[config.mk]
export PLATFORM = asap7
export DESIGN_NAME = modulo_seletor_regioes
export DESIGN_NICKNAME = d
export VERILOG_FILES = /design/src/rtl/modulo_seletor_pkg.sv /design/src/rtl/modulo_seletor_regioes_decodificador.sv /design/src/rtl/modulo_seletor_regioes.sv
export SDC_FILE = /design/constraint.sdc
export NUM_CORES = 1
export LEC_CHECK = 0
export BUFFER_PORTS_ARGS = -buffer_cell BUFx2_ASAP7_75t_R
export CORE_AREA = 2 2 6.2 6.4
export CORNER = BC
export CTS_BUF_LIST = BUFx8_ASAP7_75t_R
export DETAILED_ROUTE_END_ITERATION = 10
export DIE_AREA = 0 0 8.2 8.4
export HOLD_SLACK_MARGIN = 10.0
export PLACE_DENSITY_LB_ADDON = 0.08
export SKIP_LAST_GASP = 1
export SLEW_MARGIN = 20
export SYNTH_ARGS = -nofsm -noshare
export SYNTH_HDL_FRONTEND = slang
export SYNTH_SLANG_ARGS = --single-unit
[constraint.sdc]
# times in ps, capacitances in fF
create_clock -name clk -period 270 [get_ports clk]
set_input_delay 54 -clock clk [delete_from_list [all_inputs] [get_ports clk]]
set_output_delay 54 -clock clk [all_outputs]
set_load 2 [all_outputs]
[src/rtl/modulo_seletor_pkg.sv]
// Shared definitions for the region selector: FSM encoding and the
// elaboration-time helpers used to size and compute the channel index.
package modulo_seletor_pkg;

  typedef enum logic [1:0] {
    IDLE = 2'b00,
    CALC = 2'b01,
    HOLD = 2'b10
  } state_t;

  function automatic int clog2(input int n);
    int r;
    r = 0;
    for (int i = 0; i < 32; i++) begin
      if ((1 << r) < n) r++;
    end
    return r;
  endfunction

  // Regions are numbered row-major: region row first, then region column.
  function automatic int unsigned region_idx(input int unsigned col,
                                             input int unsigned line,
                                             input int unsigned cols,
                                             input int unsigned reg_w,
                                             input int unsigned reg_h);
    return (line / reg_h) * (cols / reg_w) + (col / reg_w);
  endfunction

endpackage

[src/rtl/modulo_seletor_regioes_decodificador.sv]
// Index-to-one-hot decoder; output is all zeros while the enable is low.
module decodificador_onehot #(
  parameter int N     = 8,
  parameter int SEL_W = 3
) (
  input  logic [SEL_W-1:0] sel,
  input  logic             en,
  output logic [N-1:0]     onehot
);

  always_comb begin
    for (int i = 0; i < N; i++) begin
      onehot[i] = en && (sel == SEL_W'(i));
    end
  end

endmodule

[src/rtl/modulo_seletor_regioes.sv]
// Registered (column, line) to demux-channel selector with a programmable
// hold window on the one-hot enable.
module modulo_seletor_regioes
  import modulo_seletor_pkg::*;
#(
  parameter  int COLS        = 8,
  parameter  int ROWS        = 8,
  parameter  int REG_W       = 4,
  parameter  int REG_H       = 2,
  parameter  int HOLD_CYCLES = 4,
  localparam int CW          = (clog2(COLS) < 1) ? 1 : clog2(COLS),
  localparam int RW          = (clog2(ROWS) < 1) ? 1 : clog2(ROWS),
  localparam int NCH         = (COLS / REG_W) * (ROWS / REG_H),
  localparam int SEL_W       = (clog2(NCH) < 1) ? 1 : clog2(NCH)
) (
  input  logic             clk,
  input  logic             reset,
  input  logic             in_valid,
  output logic             in_ready,
  input  logic [CW-1:0]    mdc,
  input  logic [RW-1:0]    mdl,
  input  logic             clear,
  output logic [SEL_W-1:0] dmx_sel,
  output logic [NCH-1:0]   dmx_en,
  output logic             out_valid,
  output logic             err,
  output logic             busy
);

  localparam int            HW        = (clog2(HOLD_CYCLES) < 1) ? 1 : clog2(HOLD_CYCLES);
  localparam logic [HW-1:0] HOLD_LOAD = HW'(HOLD_CYCLES - 1);
  localparam logic [CW:0]   COLS_V    = (CW + 1)'(COLS);
  localparam logic [RW:0]   ROWS_V    = (RW + 1)'(ROWS);

  state_t           state, state_nx;
  logic [CW-1:0]    col_q, col_nx;
  logic [RW-1:0]    line_q, line_nx;
  logic [HW-1:0]    cnt_q, cnt_nx;
  logic [SEL_W-1:0] sel_q, sel_nx;
  logic             ov_nx, err_nx;
  logic             accept, in_range;
  logic [SEL_W-1:0] ch;

  assign in_ready = (state == IDLE) && !reset;
  assign accept   = in_valid && in_ready && !clear;
  assign busy     = (state != IDLE);
  assign dmx_sel  = sel_q;

  assign in_range = ({1'b0, col_q} < COLS_V) && ({1'b0, line_q} < ROWS_V);
  assign ch       = SEL_W'(region_idx(32'(col_q), 32'(line_q), COLS, REG_W, REG_H));

  always_comb begin
    // NOTE: every output of this block gets a default first, so no path can infer a latch.
    state_nx = state;
    col_nx   = col_q;
    line_nx  = line_q;
    cnt_nx   = cnt_q;
    sel_nx   = sel_q;
    ov_nx    = 1'b0;
    err_nx   = 1'b0;
    unique case (state)
      IDLE: begin
        if (accept) begin
          col_nx   = mdc;
          line_nx  = mdl;
          state_nx = CALC;
        end
      end
      CALC: begin
        if (clear) begin
          state_nx = IDLE;
        end else if (in_range) begin
          sel_nx   = ch;
          cnt_nx   = HOLD_LOAD;
          ov_nx    = 1'b1;
          state_nx = HOLD;
        end else begin
          err_nx   = 1'b1;
          state_nx = IDLE;
        end
      end
      HOLD: begin
        if (clear || (cnt_q == '0)) begin
          cnt_nx   = '0;
          state_nx = IDLE;
        end else begin
          cnt_nx = cnt_q - 1'b1;
        end
      end
      default: state_nx = IDLE;
    endcase
  end

  // NOTE: sequential state uses non-blocking assignments so all registers update together.
  always_ff @(posedge clk) begin
    if (reset) begin
      state     <= IDLE;
      col_q     <= '0;
      line_q    <= '0;
      cnt_q     <= '0;
      sel_q     <= '0;
      out_valid <= 1'b0;
      err       <= 1'b0;
    end else begin
      state     <= state_nx;
      col_q     <= col_nx;
      line_q    <= line_nx;
      cnt_q     <= cnt_nx;
      sel_q     <= sel_nx;
      out_valid <= ov_nx;
      err       <= err_nx;
    end
  end

  // Enable follows the HOLD state directly, so clear or reset drops it on the next edge.
  logic hold_on;
  assign hold_on = (state == HOLD);

  decodificador_onehot #(
    .N    (NCH),
    .SEL_W(SEL_W)
  ) u_dec (
    .sel   (sel_q),
    .en    (hold_on),
    .onehot(dmx_en)
  );

endmodule

==> key figures <==
Clock network
  • Post-CTS Hold Buffers: 0
  • Total CTS buffers: 3
  • Worst skew pair latency: 32 ps
  • Postcts setup bufs: 0
  • H-tree depth: 1
  • Clock-pin slew on the worst setup and hold paths: 9 ps
  • Post-cts resize count: 0
  • Clock root buffer: BUFx8
  • Clock net sink count: 11
  • CTS tree: done
  • Worst-case clock buffer depth: 2

Setup path
  • Worst reg-to-reg setup slack: 108 ps
  • Worst Setup Start Kind: flip-flop
  • Reg2reg path depth: 4
  • Critical Path Sink Type: output pin
  • Worst EP arrival: 172 ps
  • Worst r2r src: state[1]
  • R2r endpoint: dmx_sel[0]
  • CP Max Fanout: 7
  • CP required: 216 ps
  • CP Class: reg -> out

Floorplan
  • IO Count: 25
  • Die H: 8.40 um
  • Die width: 8.20 um
  • FP Rows: 15
  • DIE AREA: 68.9 um^2
  • Core ar.: 16.6 um^2
  • Starting Density: 0.483

Placement
  • IO buf count: 20
  • Routability cong.: 0.503
  • DP Area: 10.1 um^2
  • Post-DP HPWL: 132 um

STA
  • Hold Fails Final Rpt: 0
  • FMAX: 4420 MHz
  • Worst slew margin: 0.813
  • Post-route clock period utilization: 0.838
  • Clock Skew: 0.600 ps
  • Max Slew Vio Count: 0
  • Setup violators final: 0
  • Worst-Margin Slew: 59.8 ps
  • Setup_tns: 0 ps
  • RSZ-0062 raised after global routing: false
  • Final min period: 226 ps

Cells and area
  • Area delta synth->final: 32.3%
  • Final nets: 101
  • Design area: 10.6 um^2
  • Fillers: 99
  • Commonest non-fill, non-tap cell in the layout: BUFx2
  • Leading cell types in the layout, fill and taps excluded: BUFx2 (20), INVx1 (15), AND3x1 (13)
  • Share of cells above drive strength 1: 0.400
  • Ant diodes: 0

Power and ir drop
  • Clock share of power: 0.470
  • Sw frac: 0.215
  • Combinational Power Share: 0.100
  • Int Power: 124 uW
  • PwrDens: 14,900 nW/um^2
  • Psw: 34.0 uW
  • VDD IR max: 3230 uV
  • Flop pwr share: 0.430
  • Leakage: 6.43 nW

Synthesis
  • Synth cell types: 21
  • Synthesized cell area: 8.03 um^2
  • Post-synthesis async set-or-reset flop share: 0
  • Net Count, Synth: 79
  • Cells after Synth: 69
  • Register area share after synthesis: 0.399
  • Syn_area_per_cell: 0.116 um^2
  • Synth Flop Type: DFFHQNx1
  • Synth warn: 1
  • Synthesized flop and latch total: 11

Routing
  • First drt pass iteration count: 3
  • DRT antenna net count: 0
  • M3 wire length: 58 um
  • Drt via density: 5.03
  • Routed len/inst: 1.41 um
  • WL final: 169 um
  • M2 WL: 79 um
  • Vias: 604
  • Remaining DRCs: 0
  • Starting DRC count in detailed routing: 13
  • DR WL M4: 24 um

Global routing
  • Gr usage total: 0.0319
  • Total grt overflow: 0
  • Wire length of the first global-routing pass: 269 um
  • Vias in the first global route: 599
  • Largest net degree at the start of global routing: 9

Min path
  • Hold depth: 2
  • Min-delay src: reset
  • WHS Endpoint: cnt_q[0]
  • Type of the tightest min-delay check: in -> reg

Run status
  • Status: completed

Flow run
  • Max Cap Viol: 0
-- worst max-delay path, stage by stage, from the launching register on --
cell      delay [ps]
DFFHQNx1          47
INVx1             27
NAND2x1           15
OR4x1             28
INVx1              6
BUFx2             15
-- cell usage after synthesis, drive strengths merged (2+ instances only) --
| library cell | number | area [um^2] |
|---|---|---|
| AND3 | 13 | 1.14 |
| NOR2 | 3 | 0.262 |
| NAND2 | 5 | 0.496 |
| INV | 15 | 0.671 |
| OA21 | 2 | 0.204 |
| OA211 | 4 | 0.467 |
| OR4 | 2 | 0.204 |
| AO21 | 4 | 0.394 |
| AND2 | 2 | 0.175 |
| DFFHQN | 11 | 3.21 |
| BUF | 3 | 0.306 |
-- kinds of logic after synthesis --
logic type             synth area share
other                           0.00544
buffers and inverters             0.122
DFF                               0.399
AOI/OAI and AO/OA                 0.165
and+or+nand+nor                   0.309
-- power by group through the flow --
stage          combinational, mW  sequential (mW)  clock (mW)
2_1_floorplan             0.0122           0.0686           0
3_3_place_gp              0.0157           0.0694           0
3_5_place_dp              0.0158           0.0694           0
4_1_cts                   0.0159           0.0680      0.0745
5_1_grt                   0.0166           0.0681      0.0772
6_report                  0.0158           0.0679      0.0742
-- layer usage --
layer  GRT usage  share of wire  up-vias
M4        0.0289           0.14        7
M2        0.0670           0.47      300
M5        0.0171          0.036        0
M1             -              -      266
M3        0.0468           0.34       31
M7             0              0        -
M6             0              0        0
-- worst max-delay path by stage --
stage / start / endpoint / slack [ps] / cells after the start
6_report: state[1] / dmx_en[7] / 44 / 5
3_5_place_dp: state[1] / dmx_en[7] / 79 / 5
4_1_cts: state[1] / dmx_en[7] / 42 / 5
5_1_grt: state[1] / dmx_en[7] / 38 / 5
3_3_place_gp: state[1] / dmx_en[7] / 80 / 5
2_1_floorplan: state[1] / dmx_en[7] / 97 / 4
-- area by class of cell --
type | instances | area [um^2] | share of cell area
Multi-Input combinational cell | 39 | 3.81 | 0.358
Sequential cell | 11 | 3.21 | 0.302
Clock buffer | 3 | 0.525 | 0.0494
Timing Repair Buffer | 20 | 1.46 | 0.137
Clock inverter | 1 | 0.0437 | 0.00412
Tap cell | 30 | 0.875 | 0.0823
Inverter | 15 | 0.671 | 0.0631
Tie cell | 1 | 0.0437 | 0.00412
-- per-stage QoR --
| stage | instances | hold slack, ps | utilization | setup WS [ps] | total power, mW |
|---|---|---|---|---|---|
| final | 120 | 35.0 | 0.639 | 43.7 | 0.158 |
| after global routing | 120 | 35.0 | 0.639 | 38.2 | 0.162 |
| after CTS | 120 | 34.9 | 0.639 | 42.3 | 0.158 |
| after detailed placement | 116 | 51.0 | 0.605 | 79.2 | 0.0852 |
| after global placement | 116 | 50.5 | 0.605 | 80.1 | 0.0851 |
| after floorplan | 69 | 50.1 | - | 97.4 | 0.0808 |
-- registers in the layout (all words and copies together), names as in the netlist --
| name | flops |
|---|---|
| out_valid | 1 |
| dmx_sel | 3 |
| line_q | 2 |
| cnt_q | 2 |
| col_q | 1 |
| state | 2 |
Power figures use the tool's default switching activity.
